--- config.mk ---
export PLATFORM = ihp-sg13g2
export DESIGN_NAME = uart_tx_fifo
export DESIGN_NICKNAME = d
export VERILOG_FILES = /design/src/rtl/uart_tx_fifo.sv
export SDC_FILE = /design/constraint.sdc
export NUM_CORES = 1
export LEC_CHECK = 0
export ABC_AREA = 1
export BUFFER_PORTS_ARGS = -buffer_cell sg13g2_buf_1
export CORE_MARGIN = 20
export CORE_UTILIZATION = 36
export CTS_BUF_LIST = sg13g2_buf_4
export CTS_CLUSTER_SIZE = 8
export DETAILED_ROUTE_END_ITERATION = 8
export GPL_TIMING_DRIVEN = 0
export PLACE_DENSITY_LB_ADDON = 0.3
export SLEW_MARGIN = 30
export SYNTH_ARGS = -nofsm -noshare
export SYNTH_HDL_FRONTEND = slang
export SYNTH_SLANG_ARGS = --single-unit
--- constraint.sdc ---
create_clock -name clk -period 2.35 [get_ports clk]
set_clock_uncertainty 0.15 [all_clocks]
set_input_delay 0 -clock clk [delete_from_list [all_inputs] [get_ports clk]]
set_output_delay 0 -clock clk [all_outputs]
set_load 0.1 [all_outputs]
--- src/rtl/uart_tx_fifo.sv ---
// Byte FIFO feeding a UART transmitter: the host pushes bytes, and a small launcher
// pops one byte at a time and hands it over with a one-cycle tx_en strobe.
module uart_tx_fifo #(
    parameter int DEPTH = 16,
    parameter int AW    = 4
) (
    input  logic          clk,
    input  logic          rst_n,
    input  logic          wr_en,
    input  logic [7:0]    wr_data,
    input  logic          flush,
    output logic          full,
    output logic          empty,
    output logic [AW:0]   count,
    output logic          overflow,
    output logic [7:0]    tx_data,
    output logic          tx_en,
    input  logic          tx_busy
);

    typedef enum logic [1:0] {
        IDLE      = 2'd0,
        LAUNCH    = 2'd1,
        WAIT_BUSY = 2'd2,
        WAIT_DONE = 2'd3
    } state_t;

    localparam logic [AW:0] DEPTH_C = (AW + 1)'(DEPTH);

    logic [7:0]    mem [DEPTH];
    logic [AW-1:0] wr_ptr;
    logic [AW-1:0] rd_ptr;
    state_t        state;
    state_t        state_nxt;
    logic          push;
    logic          pop;

    assign full  = (count == DEPTH_C);
    assign empty = (count == '0);

    // Flush outranks both sides: a pushed byte is dropped and no new pop starts.
    assign push = wr_en && !full && !flush;
    assign pop  = (state == IDLE) && !empty && !tx_busy && !flush;

    always_ff @(posedge clk) begin
        if (push) begin
            mem[wr_ptr] <= wr_data;
        end
    end

    always_ff @(posedge clk or negedge rst_n) begin
        if (!rst_n) begin
            wr_ptr   <= '0;
            rd_ptr   <= '0;
            count    <= '0;
            overflow <= 1'b0;
        end else if (flush) begin
            wr_ptr   <= '0;
            rd_ptr   <= '0;
            count    <= '0;
            overflow <= 1'b0;
        end else begin
            if (push) begin
                wr_ptr <= wr_ptr + 1'b1;
            end
            if (pop) begin
                rd_ptr <= rd_ptr + 1'b1;
            end
            case ({push, pop})
                2'b10:   count <= count + 1'b1;
                2'b01:   count <= count - 1'b1;
                default: count <= count;
            endcase
            if (wr_en && full) begin
                overflow <= 1'b1;
            end
        end
    end

    // tx_data is only reloaded by a pop, so it stays put through the whole launch.
    always_ff @(posedge clk or negedge rst_n) begin
        if (!rst_n) begin
            tx_data <= 8'h00;
        end else if (pop) begin
            tx_data <= mem[rd_ptr];
        end
    end

    always_ff @(posedge clk or negedge rst_n) begin
        if (!rst_n) begin
            state <= IDLE;
        end else begin
            state <= state_nxt;
        end
    end

    always_comb begin
        state_nxt = state;
        tx_en     = 1'b0;
        case (state)
            IDLE: begin
                if (pop) begin
                    state_nxt = LAUNCH;
                end
            end
            LAUNCH: begin
                tx_en     = 1'b1;
                state_nxt = WAIT_BUSY;
            end
            WAIT_BUSY: begin
                if (tx_busy) begin
                    state_nxt = WAIT_DONE;
                end
            end
            WAIT_DONE: begin
                if (!tx_busy) begin
                    state_nxt = IDLE;
                end
            end
            default: state_nxt = IDLE;
        endcase
    end

endmodule
Word-level counts from Yosys, hierarchy flattened
Memory sizes are Yosys's and may differ from the RTL's. A register that Yosys moved wholly into a read port is not among the register bits.
Cells that the tools add are included.
Widths: inputs -> output; s select.
{"block": "word_totals", "reg_bits": 16, "latch_bits": 0, "ram_bits": 128, "rom_bits": 0, "input_bits": 13, "out_inout_bits": 17, "elab_cells": 52, "n_memories": 1}
{"block": "op_classes", "n_addsub": 4, "multipliers": 0, "n_div": 0, "order_cmp": 0, "n_eq_ne": 9, "shift": 0, "n_mux": 15, "bitwise_logic": 0, "n_reduce_logical": 18}
{"name": "mem", "words": 16, "width": 8, "read_ports": 1, "rd_clocked_by_memory_dff": 1, "wr": 1, "line_no": "30", "source": "logic [7:0] mem [DEPTH];"}
{"operator": "$mux 4", "n": 4}
{"operator": "$pmux 5 s2", "n": 1}
{"operator": "$add 4x1->4 const B", "n": 2}
{"operator": "$pmux 2 s4", "n": 1}
{"operator": "$eq 2x2->1 const B", "n": 3}
{"operator": "$logic_and 1x1->1", "n": 6}
{"operator": "$mux 2", "n": 3}
{"operator": "$ne 2x2->1 const B", "n": 3}
{"operator": "$reduce_bool 2->1", "n": 3}
{"operator": "$add 5x1->5 const B", "n": 1}
{"operator": "$eq 5x5->1 const B", "n": 1}
{"operator": "$logic_not 1->1", "n": 5}
{"operator": "$logic_not 5->1", "n": 1}
{"operator": "$mux 1", "n": 5}
{"operator": "$mux 5", "n": 1}
{"operator": "$sub 5x1->5 const B", "n": 1}
{"operator": "$eq 2x1->1 const B", "n": 2}
{"operator": "$reduce_and 3->1", "n": 1}
{"operator": "$reduce_bool 3->1", "n": 1}
{"operator": "$logic_not 2->1", "n": 1}

Logic depth before layout (Yosys ltp)
Gate-level depths: netlist of run 1.
{"block": "depth", "depth_word": 8, "mapped_depth": 14, "ltp_nobuf": 14}

Least setup slack after synthesis of run 1
OpenSTA, ideal clock, no wires.
{"block": "synth_path", "path_kind": "register to register", "startpoint": "register count[0]", "endpoint": "register count[4]", "setup_ns": 0.118, "t_arrival_ns": 1.714, "required_time_ns": 2.082, "path_slack_ns": 0.367, "stages_incl_launch_ff": 15, "path_buffers": 0, "period_less_slack_ns": 1.983, "path_cell_list": "dfrbpq_1 > nor2_2 > nand2_1 > nor2b_2 > nor2_2 > nand2_2 > inv_4 > nand2_2 > nand2_2 > or2_1 > nand2_2 > nand2_1 > nand2_1 > nand2_2 > nor2b_2"}
{"block": "synth_between", "elab_chain_cells": 8, "elab_cells_between_ends": 16, "classes_between": "add/sub: 2; eq/ne: 3; mux: 2; reduce/logical: 9"}
{"item": "start: declaration", "line_no": "14", "source": "output logic [AW:0] count,"}
{"item": "start signal: assignment", "line_no": "70", "source": "2'b10: count <= count + 1'b1;"}
{"item": "start signal: assignment", "line_no": "71", "source": "2'b01: count <= count - 1'b1;"}
{"item": "start signal: assignment", "line_no": "72", "source": "default: count <= count;"}
{"item": "$logic_not 5->1 (*)", "line_no": "39", "source": "assign empty = (count == '0);"}
{"item": "net empty", "line_no": "13", "source": "output logic empty,"}
{"item": "$logic_not 1->1 (*)", "line_no": "43", "source": "assign pop = (state == IDLE) && !empty && !tx_busy && !flush;"}
{"item": "$logic_and 1x1->1 (*) (3 in a row)", "line_no": "43"}
{"item": "$eq 2x1->1 or $eq 2x2->1 (tied branches)", "line_no": "69", "source": "case ({push, pop})"}
{"item": "$pmux 5 s2", "line_no": "69"}
{"item": "$mux 5", "line_no": "57", "source": "end else if (flush) begin"}
Mark *: on every way through the listed nets, which the timed path passes. The rest lies on a longest branch.
A chain may end at the register's enable or synchronous reset.

==> results.cfg, run 1 <==
[outcome]
run_status = finished, violations left
violations = max-fanout violations

[cells_and_area]
fin_nets = 1102
drive_gt1_frac = 0.104
diodes = 0
fin_cells = 1095
area_growth_syn_to_layout_pct = 18.8

[die]
fp.dieH_um = 231
nWellTaps = 0
core_sq_um = 35300
start_util = 0.372
die_x_um = 231
ioPinCount = 30
rows = 49
die-area_sq_um = 53300

[cts]
h-tree-depth = 5
cts.sinks = 152
cts.repair.resized = 0
clk_latency_ns = 0.40
cts.path.max_buffers = 3
postCtsSetupRepairBufs = 0
cts.hold.buffers_added = 13
cts-root-buf = buf_4
cts_tree = built
clk_pin_slew_ns = 0.04
cts_made_buffers = 49

[timing]
final.setup.tns_ns = 0
drv_fanout = 1
post-route-period-util = 0.921
worst_pin_slew_ns = 0.457
whs_ns = 0.0412
slew_headroom = 0.818
maxSlewViolCount = 0
hold_viol_final = 0
period_needed_ns = 2.16
fmax_mhz = 462
final-setup-viol-count = 0
rsz0062_at_grt = false

[synthesis]
ys.flop_type = dfrbpq_1
yosysSeqAreaShare = 0.568
mappedNetlistArea_sq_um = 13100
syn_inst = 819
ys_ff_latch = 152
yosysWarnings = 1
synth_cell_type_count = 30
syn_avg_cell_area_sq_um = 16.0

[critical_path]
cp_top_family = simple AND/OR/NAND/NOR gates
crit_buf_inv = 4
cp.depth = 10
start_kind = flop
crit_start = rd_ptr[0]$_DFFE_PN0P_
path_max_fanout = 8
critPathKind = flop to flop
crit_end = tx_data[6]$_DFFE_PN0P_
cp.arrival_ns = 2.29
cp-end-kind = flop
crit_slowest_cell = buf_1
reg2regPathDepth = 10
r2r_end = tx_data[6]$_DFFE_PN0P_
timing.rr.start = rd_ptr[0]$_DFFE_PN0P_
r2r_setup_slack_ns = 0.19
worstPathRequired_ns = 2.48
slowest_delay_ns = 0.28
path_cells = buf_2, buf_1, nand2_1, buf_1, buf_1, nor2_1, nor3_1, nor3_1, nor3_1, a21o_1

[drt]
route.detailed.drc = 0
wl_metal2_mm = 14.7
drtIter0Drc = 321
num_vias = 6346
vias_per_cell = 5.80
wl_metal3_mm = 14.6
firstDrtPassIters = 5
routed_wirelength_mm = 31.0
wl_metal4_mm = 1.45
ant_nets = 0
routedWlPerCell_um = 28.3

[place]
dpl.hpwl_mm = 24.1
place_congestion = 0.506
dpl.cell_count = 1025
io_buffers = 28

[hold_path]
min_path_type = input pin to flop

[pwr]
p_leak_nw = 1280
ir_drop_mv = 5.19
power_density_nw_per_um2 = 440

[global_routing]
grt_pass1_wl_mm = 46.1
grt_overflow = 0
grt.total_usage = 0.0774
grt_pass1_vias = 6466
antenna_found_initial = 0
grt_start_max_net_pins = 17

[job]
cap_viol_max_count = 0
per-layer routing:
| layer | global-route usage | up-vias | part of all wire |
|---|---|---|---|
| Metal4 | 0.00138 | 27 | 0.047 |
| Metal1 | - | 3261 | - |
| Metal5 | 0.000449 | - | 0.0092 |
| Metal3 | 0.136 | 197 | 0.47 |
| Metal2 | 0.176 | 2861 | 0.47 |
cell families after synthesis:
logic type	count (synthesis)	synth area share
buffers and inverters	114	0.0634
and+or+nand+nor	313	0.200
DFF	152	0.568
xor gates and xnor gates	1	0.00111
other	1	0.000553
AOI/OAI and AO/OA	238	0.167
worst min-delay path by stage:
stage,start,endpoint,slack (ns),depth (start not counted)
after floorplan,wr_data[7],mem[14][7]$_DFFE_PP_,-0.06,2
after global placement,flush,overflow$_DFFE_PN0P_,-0.01,2
after detailed placement,flush,rd_ptr[0]$_DFFE_PN0P_,-0.02,2
after CTS,wr_en,overflow$_DFFE_PN0P_,0.01,4
after global routing,wr_en,overflow$_DFFE_PN0P_,0.01,4
final,wr_en,overflow$_DFFE_PN0P_,0.04,4
cell usage in the layout, fill, tap and decap left out, types with 7 or more instances in the layout:
| cell | n |
|---|---|
| o21ai_1 | 195 |
| dfrbpq_1 | 152 |
| nand2_1 | 136 |
| tiehi | 128 |
| buf_1 | 108 |
| inv_1 | 68 |
| buf_4 | 56 |
| nor2_1 | 49 |
| a21oi_1 | 32 |
| nand2b_1 | 30 |
| nand2_2 | 24 |
| nor3_1 | 23 |
| nand3_1 | 18 |
| dlygate4sd3_1 | 13 |
| buf_2 | 12 |
| nor2_2 | 9 |
| nand4_1 | 7 |
final cells by class:
cell class,instances,area [sq um]
sequential,152,7450
inverter,64,363
multi-input combinational,552,4830
tie,128,929
timing repair buffer,92,786
clock buffer,49,711
buffer,50,468
fill,2192,19700
clock inverter,8,43.5
sequential cells by signal, summed over array words and instances (netlist names):
| signal | flops |
|---|---|
| wr_ptr | 4 |
| count | 5 |
| overflow | 1 |
| state | 2 |
| tx_data | 8 |
| rd_ptr | 4 |
| mem | 128 |
metrics by stage:
step	utilization	worst slack [ns]	cell area, sq um	power [mW]
final	0.441	0.185	15600	6.85
after global routing	0.441	0.151	15600	7.12
after CTS	0.441	0.277	15600	6.86
after detailed placement	0.414	0.294	14600	5.43
after global placement	0.403	0.497	14200	5.38
after floorplan	-	0.367	14000	5.12
synthesized netlist by cell type (5+ instances only):
master / n / area [sq um]
o21ai_1: 195 / 1770
dfrbpq_1: 152 / 7450
nand2_1: 136 / 987
inv_1: 60 / 327
nor2_1: 49 / 356
a21oi_1: 32 / 290
nand2b_1: 30 / 272
buf_1: 29 / 210
nand2_2: 24 / 261
nor3_1: 23 / 209
nand3_1: 18 / 163
buf_2: 12 / 109
nor2_2: 9 / 98.0
buf_4: 7 / 102
nand4_1: 7 / 76.2
a22oi_1: 6 / 65.1
nor4_1: 5 / 54.4
report_power, final:
part	total (mW)	internal, mW	switching, mW
logic	1.16	0.326	0.839
clock network	1.46	0.771	0.683
registers	4.23	4.08	0.156
total	6.85	5.17	1.68
worst reg2reg max path, stage by stage (launching register included):
cell and delay, ns:
dfrbpq_1 0.17, buf_2 0.08, buf_1 0.19, nand2_1 0.19, buf_1 0.19, buf_1 0.28, nor2_1 0.08, nor3_1 0.24
nor3_1 0.12, nor3_1 0.24, a21o_1 0.13
No activity file was read; power rests on OpenSTA's default activity.
==> run 2: changes to the inputs <==
- PLACE_DENSITY: unset -> 0.62
- PLACE_DENSITY_LB_ADDON: 0.3 -> unset
==> results.cfg, run 2 (synthesis results as in run 1) <==
[critical_path]
start_kind = flop
cp-end-kind = flop
critPathKind = flop to flop
cp.arrival_ns = 2.30
path_max_fanout = 8
reg2regPathDepth = 10
r2r_setup_slack_ns = 0.18
timing.rr.start = rd_ptr[0]$_DFFE_PN0P_
crit_start = rd_ptr[0]$_DFFE_PN0P_
worstPathRequired_ns = 2.48
r2r_end = tx_data[6]$_DFFE_PN0P_

[cells_and_area]
diodes = 0
fill_cells = 2197
fin_nets = 1101
largest_reg_flops = 128
drive_gt1_frac = 0.104
regMostFlops = mem
fin_cells = 1094
multiInputGateArea_sq_um = 4830
seqCellArea_sq_um = 7450
largestRegisters = mem (128), tx_data (8), count (5)
area_growth_syn_to_layout_pct = 18.7
final_common_cell = o21ai_1
mostFrequentLayoutCells = 195 x o21ai_1, 152 x dfrbpq_1, 136 x nand2_1

[die]
core_sq_um = 35300
nWellTaps = 0
die_x_um = 231
rows = 49
start_util = 0.372
die-area_sq_um = 53300
fp.dieH_um = 231
ioPinCount = 30

[timing]
hold_viol_final = 0
drv_fanout = 1
final.setup.tns_ns = 0
maxSlewViolCount = 0
worst_pin_slew_ns = 0.432
post-route-period-util = 0.923
fmax_mhz = 461
period_needed_ns = 2.17
slew_headroom = 0.828
rsz0062_at_grt = false
final-setup-viol-count = 0

[global_routing]
grt_pass1_vias = 6434
grt_overflow = 0
grt.total_usage = 0.0793
grt_start_max_net_pins = 17
antenna_found_initial = 0
grt_pass1_wl_mm = 46.9

[hold_path]
min_path_type = input pin to flop
min-delay-start = wr_data[7]
hold_end = mem[14][7]$_DFFE_PP_
hold_depth = 4

[drt]
routed_wirelength_mm = 31.7
route.detailed.drc = 0
routedWlPerCell_um = 29.0
vias_per_cell = 5.84
num_vias = 6388
ant_nets = 0
firstDrtPassIters = 4
drtIter0Drc = 355

[cts]
h-tree-depth = 5
cts_tree = built
clk_pin_slew_ns = 0.04
cts.repair.resized = 0
cts-root-buf = buf_4
cts_made_buffers = 49
cts.sinks = 152
clk_latency_ns = 0.39
cts.path.max_buffers = 3

[pwr]
ir_drop_mv = 6.12
p_leak_nw = 1290
power_density_nw_per_um2 = 442
power_mw = 6.88

[place]
place_congestion = 0.503
io_buffers = 28
dpl.cell_count = 1024
dpl.hpwl_mm = 24.2

[outcome]
run_status = finished, violations left
violations = max-fanout violations

[job]
cap_viol_max_count = 0
run 2: cell types whose count changed in the layout (fill, tap and decap cells not counted), sizes merged:
cell	delta
buf	-1
run 2: worst max-delay path by stage:
stage,to,slack [ns],cells after the start
after floorplan,count[4]$_DFFE_PN0P_,0.37,14
after global placement,tx_data[5]$_DFFE_PN0P_,0.48,8
after detailed placement,tx_data[5]$_DFFE_PN0P_,0.23,10
after CTS,tx_data[5]$_DFFE_PN0P_,0.23,10
after global routing,tx_data[5]$_DFFE_PN0P_,0.01,10
final,tx_data[6]$_DFFE_PN0P_,0.18,10
run 2: final cells by class:
type | count | area share
Sequential cell | 152 | 0.478
Inverter | 64 | 0.0233
Clock inverter | 8 | 0.00280
Multi-Input combinational cell | 552 | 0.310
Timing Repair Buffer | 91 | 0.0500
Buffer | 50 | 0.0301
Tie cell | 128 | 0.0597
Clock buffer | 49 | 0.0457
run 2: critical path, cell delays in order (launching register included):
cell	delay [ns]
dfrbpq_1	0.17
buf_2	0.07
buf_1	0.17
nand2_1	0.18
buf_1	0.17
buf_1	0.31
nor2_1	0.10
nor3_1	0.25
nor3_1	0.13
nor3_1	0.22
a21o_1	0.12
run 2: through the flow:
stage	hold slack (ns)	worst slack, ns	utilization	area, sq um
3_3_place_gp	-0.0100	0.478	0.403	14200
2_1_floorplan	-0.0573	0.367	-	14000
6_report	0.0281	0.180	0.441	15600
5_1_grt	0.0221	0.0137	0.441	15600
4_1_cts	0.0205	0.229	0.441	15600
3_5_place_dp	-0.0212	0.230	0.414	14600
run 2: layer usage:
metal / vias up / routed length [um] / part of all wire / global-route usage
Metal5: - / 84 / 0.0027 / 0
Metal4: 6 / 1610 / 0.051 / 0.00277
Metal3: 182 / 15100 / 0.48 / 0.138
Metal2: 2938 / 14800 / 0.47 / 0.180
Metal1: 3262 / - / - / -
run 2: what timing repair did:
action                                  in CTS  in global routing
hold buffers                                13                  0
endpoints found under the setup margin       0                  0
hold endpoints to repair                    96                  0
setup buffers                                0                  0
run 2: report_power, final:
part / switching [mW] / internal (mW)
combinational: 0.859 / 0.326
sequential: 0.159 / 4.08
clock: 0.685 / 0.771
total: 1.70 / 5.17
==> run 3: changes to the inputs <==
- CELL_PAD_IN_SITES_DETAIL_PLACEMENT: unset -> 0
- CELL_PAD_IN_SITES_GLOBAL_PLACEMENT: unset -> 1
- PLACE_DENSITY: 0.62 -> 0.72
- clock period: 2.35 -> 2.4 ns (I/O delays scaled with it)
==> results.cfg, run 3 (synthesis results as in run 1) <==
[global_routing]
grt_busiest_layer = Metal2
use_metal4 = 0.00106
antenna_found_initial = 0
metal2_usage = 0.190
grt_start_max_net_pins = 17
grt_overflow = 0
grt_pass1_wl_mm = 47.8
grt.total_usage = 0.0808
grt_pass1_vias = 6507
gr-usage-metal3 = 0.137

[job]
cap_viol_max_count = 0

[timing]
post-route-period-util = 0.893
final-setup-viol-count = 0
worst_pin_slew_ns = 0.433
drv_fanout = 1
hold_viol_final = 0
slew_headroom = 0.827
rsz0062_at_grt = false
setup_ws_ns = 0.258
fmax_mhz = 467
final.setup.tns_ns = 0
maxSlewViolCount = 0
period_needed_ns = 2.14
whs_ns = 0.0273

[drt]
firstDrtPassIters = 5
ant_nets = 0
drtIter0Drc = 292
vias_per_cell = 5.85
route.detailed.drc = 0
routedWlPerCell_um = 29.5
routed_wirelength_mm = 32.4
num_vias = 6405

[cells_and_area]
final_area_sq_um = 15600
fill_cells = 2210
final_common_cell = o21ai_1
fin_util = 0.442
largestRegisters = mem (128), tx_data (8), count (5)
drive_gt1_frac = 0.104
largest_reg_flops = 128
fin_nets = 1102
area_growth_syn_to_layout_pct = 18.8
regMostFlops = mem
fin_cells = 1095
mostFrequentLayoutCells = 195 x o21ai_1, 152 x dfrbpq_1, 136 x nand2_1
diodes = 0

[die]
fp.dieH_um = 231
start_util = 0.372
die_x_um = 231
die-area_sq_um = 53300
nWellTaps = 0
ioPinCount = 30
rows = 49
core_sq_um = 35300

[cts]
cts_made_buffers = 49
clk_pin_slew_ns = 0.04
h-tree-depth = 5
cts.path.max_buffers = 3
cts_tree = built
cts.sinks = 152
cts-root-buf = buf_4
clk_latency_ns = 0.40

[outcome]
violations = max-fanout violations
run_status = finished, violations left

[place]
dpl.hpwl_mm = 24.5
dpl.cell_count = 1024
place_congestion = 0.489
post_dp_cell_area_sq_um = 14600
post-place-ws_ns = 0.335
io_buffers = 28

[critical_path]
cp.arrival_ns = 2.27
cp-end-kind = flop
worstPathRequired_ns = 2.53
critPathKind = flop to flop
start_kind = flop
path_max_fanout = 8

[pwr]
seqPwrFrac = 0.616
p_sw_mw = 1.65
p_leak_nw = 1280
p_int_mw = 5.07
power_mw = 6.72
combPwrFrac = 0.169
ir_drop_mv = 11.8
p_sw_frac = 0.246
power_density_nw_per_um2 = 431
clockPowerShare = 0.215

[hold_path]
min_path_type = input pin to flop
-- run 3: cell types whose count changed in the layout (fill, tap and decap cells not counted) --
cell           before  now
dlygate4sd3_1      13   14
-- run 3: power by group through the flow --
stage	clock [mW]	combinational [mW]	sequential, mW
6_report	1.44	1.13	4.14
5_1_grt	1.57	1.24	4.17
4_1_cts	1.45	1.13	4.14
3_5_place_dp	0	1.11	4.18
3_3_place_gp	0	1.08	4.17
2_1_floorplan	0	0.583	4.43
-- run 3: layer usage --
layer,wire (um),up-vias,part of all wire
Metal5,91,-,0.0028
Metal4,1260,4,0.039
Metal3,15000,172,0.46
Metal2,16000,2973,0.49
Metal1,-,3256,-
-- run 3: path summary, 6_finish.rpt --
check / slack, ns / cells after the start / from / endpoint
max: 0.26 / 10 / rd_ptr[0]$_DFFE_PN0P_ / tx_data[6]$_DFFE_PN0P_
min: 0.03 / 4 / wr_data[7] / mem[14][7]$_DFFE_PP_
max reg2reg: 0.26 / 10 / rd_ptr[0]$_DFFE_PN0P_ / tx_data[6]$_DFFE_PN0P_
min reg2reg: 0.14 / 2 / mem[13][3]$_DFFE_PP_ / mem[13][3]$_DFFE_PP_
max in group asynchronous: 1.38 / 4 / rst_n / tx_data[7]$_DFFE_PN0P_
min in group asynchronous: 0.06 / 2 / rst_n / wr_ptr[3]$_DFFE_PN0P_
-- run 3: cell type report --
type / instances / area, sq um / area share
Buffer: 50 / 468 / 0.0300
Inverter: 64 / 363 / 0.0233
Clock inverter: 8 / 43.5 / 0.00279
Multi-Input combinational cell: 552 / 4830 / 0.310
Tie cell: 128 / 929 / 0.0596
Sequential cell: 152 / 7450 / 0.478
Clock buffer: 49 / 711 / 0.0456
Timing Repair Buffer: 92 / 795 / 0.0510
-- run 3: timing repair --
item                                   in CTS  in global routing
setup buffers                               0                  0
hold buffers                               14                  0
endpoints found under the hold margin      87                  0
resized for setup                           0                  0
-- run 3: worst max-delay path: stages, from the launching register on --
cell	delay (ns)
dfrbpq_1	0.17
buf_2	0.07
buf_1	0.16
nand2_1	0.16
buf_1	0.21
buf_1	0.33
o21ai_1	0.14
nor3_1	0.25
nor2_1	0.10
nor3_1	0.17
a21o_1	0.11
